[src/rtl/can_clic_pipe.sv]
// Pipelined priority interrupt controller: registered pending, registered winner, claim/complete.
// Define CAN_CLIC_EDGE_EN to compile in per-source rising-edge triggering.
module can_clic_pipe #(
    parameter int N_SRC  = 8,
    parameter int PRIO_W = 3,
    parameter int IDX_W  = $clog2(N_SRC)
) (
    input  logic              clk,
    input  logic              reset,
    input  logic [N_SRC-1:0]  irq_i,
    input  logic              cfg_we,
    input  logic [IDX_W-1:0]  cfg_idx,
    input  logic              cfg_enable,
    input  logic [PRIO_W-1:0] cfg_prio,
    input  logic              cfg_edge,
    input  logic [PRIO_W-1:0] threshold_i,
    output logic              irq_valid_o,
    output logic [IDX_W-1:0]  irq_index_o,
    output logic [PRIO_W-1:0] irq_prio_o,
    input  logic              claim_i,
    input  logic              complete_i,
    output logic              active_o,
    output logic [PRIO_W-1:0] active_prio_o
);

    logic [N_SRC-1:0]  enable_q, enable_d;
    logic [PRIO_W-1:0] prio_q [N_SRC];
    logic [PRIO_W-1:0] prio_d [N_SRC];
    logic [N_SRC-1:0]  pending_q, pending_d;
    logic              irq_valid_q, irq_valid_d;
    logic [IDX_W-1:0]  irq_index_q, irq_index_d;
    logic [PRIO_W-1:0] irq_prio_q, irq_prio_d;
    logic              active_q, active_d;
    logic [PRIO_W-1:0] active_prio_q, active_prio_d;

    logic              cfg_ok;
    logic              claim_acc;
    logic              found;
    logic [IDX_W-1:0]  best_idx;
    logic [PRIO_W-1:0] best_prio;

`ifdef CAN_CLIC_EDGE_EN
    logic [N_SRC-1:0]  edge_q, edge_d;
    logic [N_SRC-1:0]  irq_prev_q, irq_prev_d;
`else
    logic              unused_cfg_edge;
    assign unused_cfg_edge = cfg_edge;
`endif

    assign cfg_ok    = (32'(cfg_idx) < N_SRC);
    assign claim_acc = claim_i & irq_valid_q;

    always_comb begin
        enable_d = enable_q;
        prio_d   = prio_q;
`ifdef CAN_CLIC_EDGE_EN
        edge_d   = edge_q;
`endif
        if (cfg_we && cfg_ok) begin
            enable_d[cfg_idx] = cfg_enable;
            prio_d[cfg_idx]   = cfg_prio;
`ifdef CAN_CLIC_EDGE_EN
            edge_d[cfg_idx]   = cfg_edge;
`endif
        end
    end

    // A claim only clears an edge-pending bit when no fresh edge arrives in the same cycle.
    always_comb begin
        pending_d = irq_i;
`ifdef CAN_CLIC_EDGE_EN
        irq_prev_d = irq_i;
        for (int i = 0; i < N_SRC; i++) begin
            if (edge_q[i]) begin
                pending_d[i] = (irq_i[i] & ~irq_prev_q[i]) |
                               (pending_q[i] & ~(claim_acc && (irq_index_q == IDX_W'(i))));
            end
        end
`endif
    end

    // Ascending scan with >= lets the highest index win ties.
    always_comb begin
        found     = 1'b0;
        best_idx  = '0;
        best_prio = '0;
        for (int i = 0; i < N_SRC; i++) begin
            if (pending_q[i] && enable_q[i] && (prio_q[i] > threshold_i) &&
                (prio_q[i] > active_prio_q) && (prio_q[i] >= best_prio)) begin
                found     = 1'b1;
                best_idx  = IDX_W'(i);
                best_prio = prio_q[i];
            end
        end
        irq_valid_d = found & ~claim_acc;
        irq_index_d = irq_valid_d ? best_idx : '0;
        irq_prio_d  = irq_valid_d ? best_prio : '0;
    end

    always_comb begin
        active_d      = active_q;
        active_prio_d = active_prio_q;
        if (claim_acc) begin
            active_d      = 1'b1;
            active_prio_d = irq_prio_q;
        end else if (complete_i) begin
            active_d      = 1'b0;
            active_prio_d = '0;
        end
    end

    always_ff @(posedge clk) begin
        if (reset) begin
            enable_q      <= '0;
            prio_q        <= '{default: '0};
            pending_q     <= '0;
            irq_valid_q   <= 1'b0;
            irq_index_q   <= '0;
            irq_prio_q    <= '0;
            active_q      <= 1'b0;
            active_prio_q <= '0;
`ifdef CAN_CLIC_EDGE_EN
            edge_q        <= '0;
            irq_prev_q    <= '0;
`endif
        end else begin
            enable_q      <= enable_d;
            prio_q        <= prio_d;
            pending_q     <= pending_d;
            irq_valid_q   <= irq_valid_d;
            irq_index_q   <= irq_index_d;
            irq_prio_q    <= irq_prio_d;
            active_q      <= active_d;
            active_prio_q <= active_prio_d;
`ifdef CAN_CLIC_EDGE_EN
            edge_q        <= edge_d;
            irq_prev_q    <= irq_prev_d;
`endif
        end
    end

    assign irq_valid_o   = irq_valid_q;
    assign irq_index_o   = irq_index_q;
    assign irq_prio_o    = irq_prio_q;
    assign active_o      = active_q;
    assign active_prio_o = active_prio_q;

endmodule

[config.mk]
export PLATFORM = ihp-sg13g2
export DESIGN_NAME = can_clic_pipe
export DESIGN_NICKNAME = d
export VERILOG_FILES = /design/src/rtl/can_clic_pipe.sv
export SDC_FILE = /design/constraint.sdc
export NUM_CORES = 1
export LEC_CHECK = 0
export BUFFER_PORTS_ARGS = -buffer_cell sg13g2_buf_2
export CAP_MARGIN = 10
export CORE_ASPECT_RATIO = 0.75
export CORE_MARGIN = 20
export CORE_UTILIZATION = 40
export DETAILED_ROUTE_END_ITERATION = 8
export GPL_TIMING_DRIVEN = 0
export SLEW_MARGIN = 25
export SYNTH_ARGS = -nofsm -noshare
export SYNTH_HDL_FRONTEND = slang
export SYNTH_SLANG_ARGS = --single-unit
[constraint.sdc]
create_clock -name clk -period 3.4 [get_ports clk]
set_input_delay 0.34 -clock clk [delete_from_list [all_inputs] [get_ports clk]]
set_output_delay 0.34 -clock clk [all_outputs]
set_load 0.005 [all_outputs]
==> results of run 1 <==
-- state kept, by name, indices dropped and copies added, names as in the netlist --
| name | flops |
|---|---|
| irq_valid_o | 1 |
| pending_q | 8 |
| prio_q | 24 |
| irq_index_o | 3 |
| enable_q | 8 |
| irq_prio_o | 3 |
| active_prio_o | 3 |
| active_o | 1 |
-- cell usage after synthesis, drive strengths merged --
cell type | n | area share (%)
mux2 | 16 | 4.3
dfrbpq | 51 | 37
nor4 | 1 | 0.16
and3 | 4 | 0.76
and2 | 13 | 1.8
or4 | 1 | 0.22
nor2b | 46 | 6.3
nand2 | 64 | 7.1
a21oi | 64 | 8.9
nand3b | 5 | 0.95
tiehi | 1 | 0.11
or2 | 9 | 1.2
a21o | 12 | 2.3
o21ai | 26 | 3.5
a221oi | 12 | 2.6
nor3 | 7 | 1.1
inv | 20 | 1.7
nand3 | 22 | 3.0
or3 | 3 | 0.60
nand2b | 39 | 5.4
nand4 | 9 | 1.5
buf | 34 | 5.4
a22oi | 12 | 2.0
nor2 | 16 | 1.7
-- cell type report --
class | instances | area (sq um) | area share (%)
multi-input cells | 381 | 3698 | 48.56
clock buffers | 9 | 212.3 | 2.788
plain buffers | 34 | 361.1 | 4.741
tie cells | 51 | 370.1 | 4.861
repair buffers | 40 | 337.5 | 4.432
flip-flops and latches | 51 | 2498 | 32.81
clock inverters | 5 | 27.22 | 0.3574
inverters | 20 | 110.7 | 1.453
-- report_power, final --
part	internal (mW)	total [mW]	switching, mW
Clock	0.200	0.367	0.167
Combinational	0.0341	0.0801	0.0459
Sequential	0.826	0.831	0.00558
Total	1.06	1.28	0.219
-- worst max path at each step --
stage | start | endpoint | slack, ns | cells past startpoint
floorplan | active_prio_o[2] | irq_index_o[1] | 0.97 | 17
global placement | threshold_i[1] | irq_index_o[0] | 0.58 | 17
detailed placement | threshold_i[1] | irq_index_o[0] | 0.40 | 18
CTS | prio_q[22] | irq_index_o[0] | 0.49 | 18
global route | prio_q[22] | irq_index_o[0] | 0.22 | 18
finish | active_prio_o[2] | irq_index_o[0] | 0.47 | 18
-- worst max-delay path: cells and delay by family (launching register included) --
kind	cells	cell delay, ns
buf+inv	4	0.45
flops	1	0.22
simple gates	5	0.66
compound gates	9	1.45
-- logic make-up (layout without fill, tap and decap cells) --
logic type | after synthesis | in the layout | synth area share [%]
flops | 51 | 51 | 37.43
other cells | 1 | 51 | 0.1087
simple gates | 239 | 239 | 31.70
buf+inv | 54 | 108 | 7.068
mux | 16 | 16 | 4.349
compound gates | 126 | 126 | 19.35
-- through the flow --
step / std cells / worst slack, ns
floorplan: 537 / 0.9747
global placement: 563 / 0.5826
detailed placement: 577 / 0.3992
CTS: 591 / 0.4857
global route: 591 / 0.2188
finish: 591 / 0.4728
-- routing by layer --
metal,vias to the layer above,routed length [um]
Metal1,1861,-
Metal2,1580,6720
Metal3,85,7373
Metal4,0,434
Metal5,-,0
==> results.tsv, run 1 <==
metric	value	unit
vdd_ir_drop_max	2.442	mV
fmax	341.6	MHz
final_cell_mix	nand2_1, a21oi_1, dfrbpq_1, tiehi, nor2b_1	
root_buffer	buf_8	
vias	3526	
die_x	189.2	um
setup_tns	0	ns
critPathArrivalTime	2.97	ns
fin_crit_sh	86.09	%
finalCriticalPeriod	2.927	ns
cts_resized	0	
synth_area	0.006675	sq mm
crit_path_top_delay_cell	o21ai_1	
syn-mean-instance-area	13.71	sq um
busiest_layer	Metal2	
critical_path_class	register to register	
crit_path_max_fanout	8	
area_growth	14.08	%
antenna_found_initial	0	
start_util	42.38	%
hold_ws	0.3050	ns
leakage	532.4	nW
finalNetCount	612	
routed_wl	14530	um
tightest_slew	0.4316	ns
path_cells	buf_16 -> inv_1 -> buf_2 -> buf_1 -> nand2_1 -> a221oi_1 -> nand2_1 -> o21ai_1 -> nand2b_1 -> o21ai_1 -> a221oi_1 -> or4_1 -> o21ai_1 -> a21oi_1 -> nor3_2 -> a221oi_1 -> o21ai_1 -> a21oi_1	
design_area	0.007615	sq mm
min_from	irq_i[7]	
rsz0062_at_grt	false	
n_fill_cell	981	
grt_overflow	0	
ys_seq_elements	51	
clock_latency	0.18	ns
setup_viol_count_final	0	
crit_top_cell	o21ai_1	
metal2_usage	15.25	%
avgViaCountPerCell	5.966	
num_rows	28	
port-buffer-count	26	
whs_endpoint	pending_q[7]	
cts_tree	done	
numCtsBuffers	9	
postCtsHoldBufs	0	
core	0.01575	sq mm
hold_viol_final	0	
power_density	167.9	mW/mm^2
path_clk_slew	0.04	ns
slowest_delay	0.24	ns
required	3.44	ns
diodes	0	
synthCells	487	
cts-htree-levels	3	
reg2reg_from	active_prio_o[2]	
drt_iter0_drc	252	
taps	0	
max_slew_margin	82.79	%
die_h	151.9	um
first_pass_iters	4	
placed_area	0.007376	sq mm
synth_warnings	1	
routedWlPerCell	24.58	um
synth_seq_area_share	37.43	%
slew_viol_final	0	
hpwl	11780	um
crit_path_start_kind	register	
cts_setup_buffers	0	
endpoint_kind	register	
grt_pass1_vias	3618	
ant_nets	0	
clock_sinks	51	
finClkSkew	0.005316	ns
drc	0	
cap_viol_max_count	0	
hold_depth	2	
status	finished clean	
r2r_slack	0.47	ns
gpl.final_weighted_congestion	0.5022	
grt_pass1_wl	22940	um
track_usage	6.918	%
globalRoutemetal3Util	12.63	%
grt_max_degree	9	
total_power	1.278	mW
layout_commonest_cell	nand2_1	
synth_cell_types	36	
worstHoldPathType	input pin to register	
final_util	48.35	%
drive_gt1_share	9.645	%
worstRegToRegCells	18	
drv_fanout	0	
grt_use_metal4	0.03077	%
die_area	0.02873	sq mm
cts_buffer_depth	2	
ios	35	
r2r-end	irq_index_o[0]	
Power figures use the tool's default switching activity.
==> run 2: changes to the inputs <==
- clock period: 3.4 -> 2.42 ns (I/O delays scaled with it)
==> run 2 against run 1 <==
  * The flow now finishes with violations (negative setup slack)
  * Die area is the same
  * Register-to-register slack worse by 0.74 ns
  * Global-route usage increased by 0.098 points
  * Combinational power is 45% higher
  * Maximum frequency increased by 9.0%
  * Sequential power rose by 41%
  * Cell area rose by 6.2%
  * Final cell count rose by 6.8%
  * Wire length rose by 4.7%
  * Highest routed layer unchanged
==> results.tsv, run 2 (same netlist as run 1, synthesis figures left out) <==
metric	value	unit	change
reg_top3	prio_q (24), enable_q (8), pending_q (8)		
cts_buffer_depth	2		unchanged
top_register	prio_q		
finalCriticalPeriod	2.685	ns	-0.2418 ns
grt_pass1_wl	23160	um	+0.94%
grt_overflow	0		unchanged
design_area	0.008090	sq mm	+6.2%
worstHoldPathType	input pin to register		
critPathArrivalTime	2.74	ns	-0.23 ns
largest_reg_flops	24		unchanged
cts-htree-levels	3		unchanged
port-buffer-count	26		unchanged
crit_path_start_kind	register		
final_util	51.37	%	+3.0 points
dp_cells	577		unchanged
multi_input_comb_area	0.003770	sq mm	+2.0%
first_pass_iters	4		unchanged
core	0.01575	sq mm	unchanged
routed_wl	15210	um	+4.7%
path_clk_slew	0.04	ns	about the same
num_rows	28		unchanged
numCtsBuffers	9		unchanged
drv_fanout	0		unchanged
taps	0		unchanged
postCtsHoldBufs	0		unchanged
clock_sinks	51		unchanged
max_slew_margin	83.13	%	+0.35 points
leakage	513.2	nW	-3.6%
final_cell_mix	buf_1, nand2_1, a21oi_1		
rsz0062_at_grt	true		
min_from	irq_i[1]		
hold_ws	0.2085	ns	-0.09654 ns
finalNonFillerCells	631		+6.8%
n_fill_cell	956		-2.5%
violations	negative setup slack		
drt_iter0_drc	192		-24%
finalNetCount	652		+6.5%
fin_crit_sh	111.0	%	+25 points
total_power	1.797	mW	+41%
vdd_ir_drop_max	6.914	mV	+180%
finClkSkew	0.007199	ns	+0.001883 ns
hold_viol_final	0		unchanged
ant_nets	0		unchanged
critical_path_class	register to register		
power_density	222.1	mW/mm^2	+32%
worstRegToRegCells	22		+4
r2r_slack	-0.27	ns	-0.74 ns
grt_pass1_vias	3545		-2.0%
die_x	189.2	um	unchanged
status	complete, but fails checks		
setup_slack	-0.2654	ns	-0.7382 ns
placed_area	0.007376	sq mm	unchanged
ios	35		unchanged
layout_commonest_cell	buf_1		
hpwl	11650	um	-1.1%
seqCellArea	0.002511	sq mm	+0.51%
track_usage	7.016	%	+0.098 points
endpoint_kind	register		
antenna_found_initial	0		unchanged
clock_latency	0.18	ns	about the same
cts_tree	done		
whs_endpoint	pending_q[1]		
drc	0		unchanged
fmax	372.4	MHz	+9.0%
diodes	0		unchanged
gpl.final_weighted_congestion	0.4959		-1.3%
drive_gt1_share	14.58	%	+4.9 points
crit_path_max_fanout	8		unchanged
r2r-end	irq_index_o[2]		
slew_viol_final	0		unchanged
required	2.48	ns	-0.96 ns
hold_depth	2		unchanged
vias	3677		+4.3%
pre_cts_ws	-0.4919	ns	-0.8911 ns
reg2reg_from	active_prio_o[1]		
setup_tns	-1.292	ns	-1.292 ns
routedWlPerCell	24.10	um	-2.0%
setup_viol_count_final	5		+5
die_h	151.9	um	unchanged
grt_max_degree	9		unchanged
tightest_slew	0.4230	ns	-0.008671 ns
root_buffer	buf_8		
die_area	0.02873	sq mm	unchanged
area_growth	21.20	%	
cap_viol_max_count	0		unchanged
avgViaCountPerCell	5.827		-2.3%
start_util	42.38	%	unchanged
==> run 2: changes by cell type in the layout (fill, tap and decap cells not counted), sizes merged <==
cell and delta:
buf +40
==> run 2: cell type report <==
type                            instances  share of cell area (%)
Buffer                                 30                   3.902
Tie cell                               51                   4.575
Clock buffer                            9                   2.624
Inverter                               20                   1.413
Sequential cell                        51                   31.04
Clock inverter                          5                  0.3364
Timing Repair Buffer                   84                   9.509
Multi-Input combinational cell        381                   46.60
==> run 2: worst max path at each step <==
stage	start	cells past startpoint	endpoint	slack [ns]
6_report	active_prio_o[1]	22	irq_index_o[2]	-0.27
5_1_grt	active_prio_o[1]	20	irq_index_o[2]	-0.48
4_1_cts	active_prio_o[1]	18	irq_index_o[2]	-0.16
3_5_place_dp	threshold_i[1]	18	irq_index_o[2]	-0.49
3_3_place_gp	threshold_i[1]	17	irq_index_o[2]	-0.30
2_1_floorplan	active_prio_o[2]	17	irq_index_o[0]	0.001
==> run 2: critical path, cell delays in order, from the launching register on <==
cell and delay [ns]:
dfrbpq_2 0.19, buf_1 0.08, buf_8 0.09, buf_8 0.08, nor2b_1 0.06, o21ai_1 0.08
a221oi_1 0.13, buf_2 0.13, nand2_2 0.10, o21ai_1 0.06, buf_2 0.12, nand2b_1 0.08
o21ai_1 0.21, a21oi_1 0.12, or4_1 0.21, o21ai_1 0.07, buf_1 0.12, a21oi_2 0.07
nor3_2 0.11, a221oi_1 0.14, o21ai_1 0.12, buf_2 0.13, a21oi_2 0.06
==> run 2: what timing repair did <==
action / in CTS / in global routing
setup buffers: 28 / 17
pin swaps: 22 / 18
endpoints found under the setup margin: 6 / 6
gates resized for setup: 38 / 6
==> run 2: per-layer routing <==
metal,vias to the layer above,GRT usage [%],routed length (um)
Metal5,-,0,0
Metal4,0,0,372
Metal3,82,12.80,7528
Metal2,1652,15.51,7307
Metal1,1943,-,-
==> run 2: power breakdown <==
part	internal [mW]	total [mW]	switching [mW]
combinational	0.0508	0.116	0.0653
clock	0.280	0.511	0.231
sequential	1.16	1.17	0.00859
total	1.49	1.80	0.305
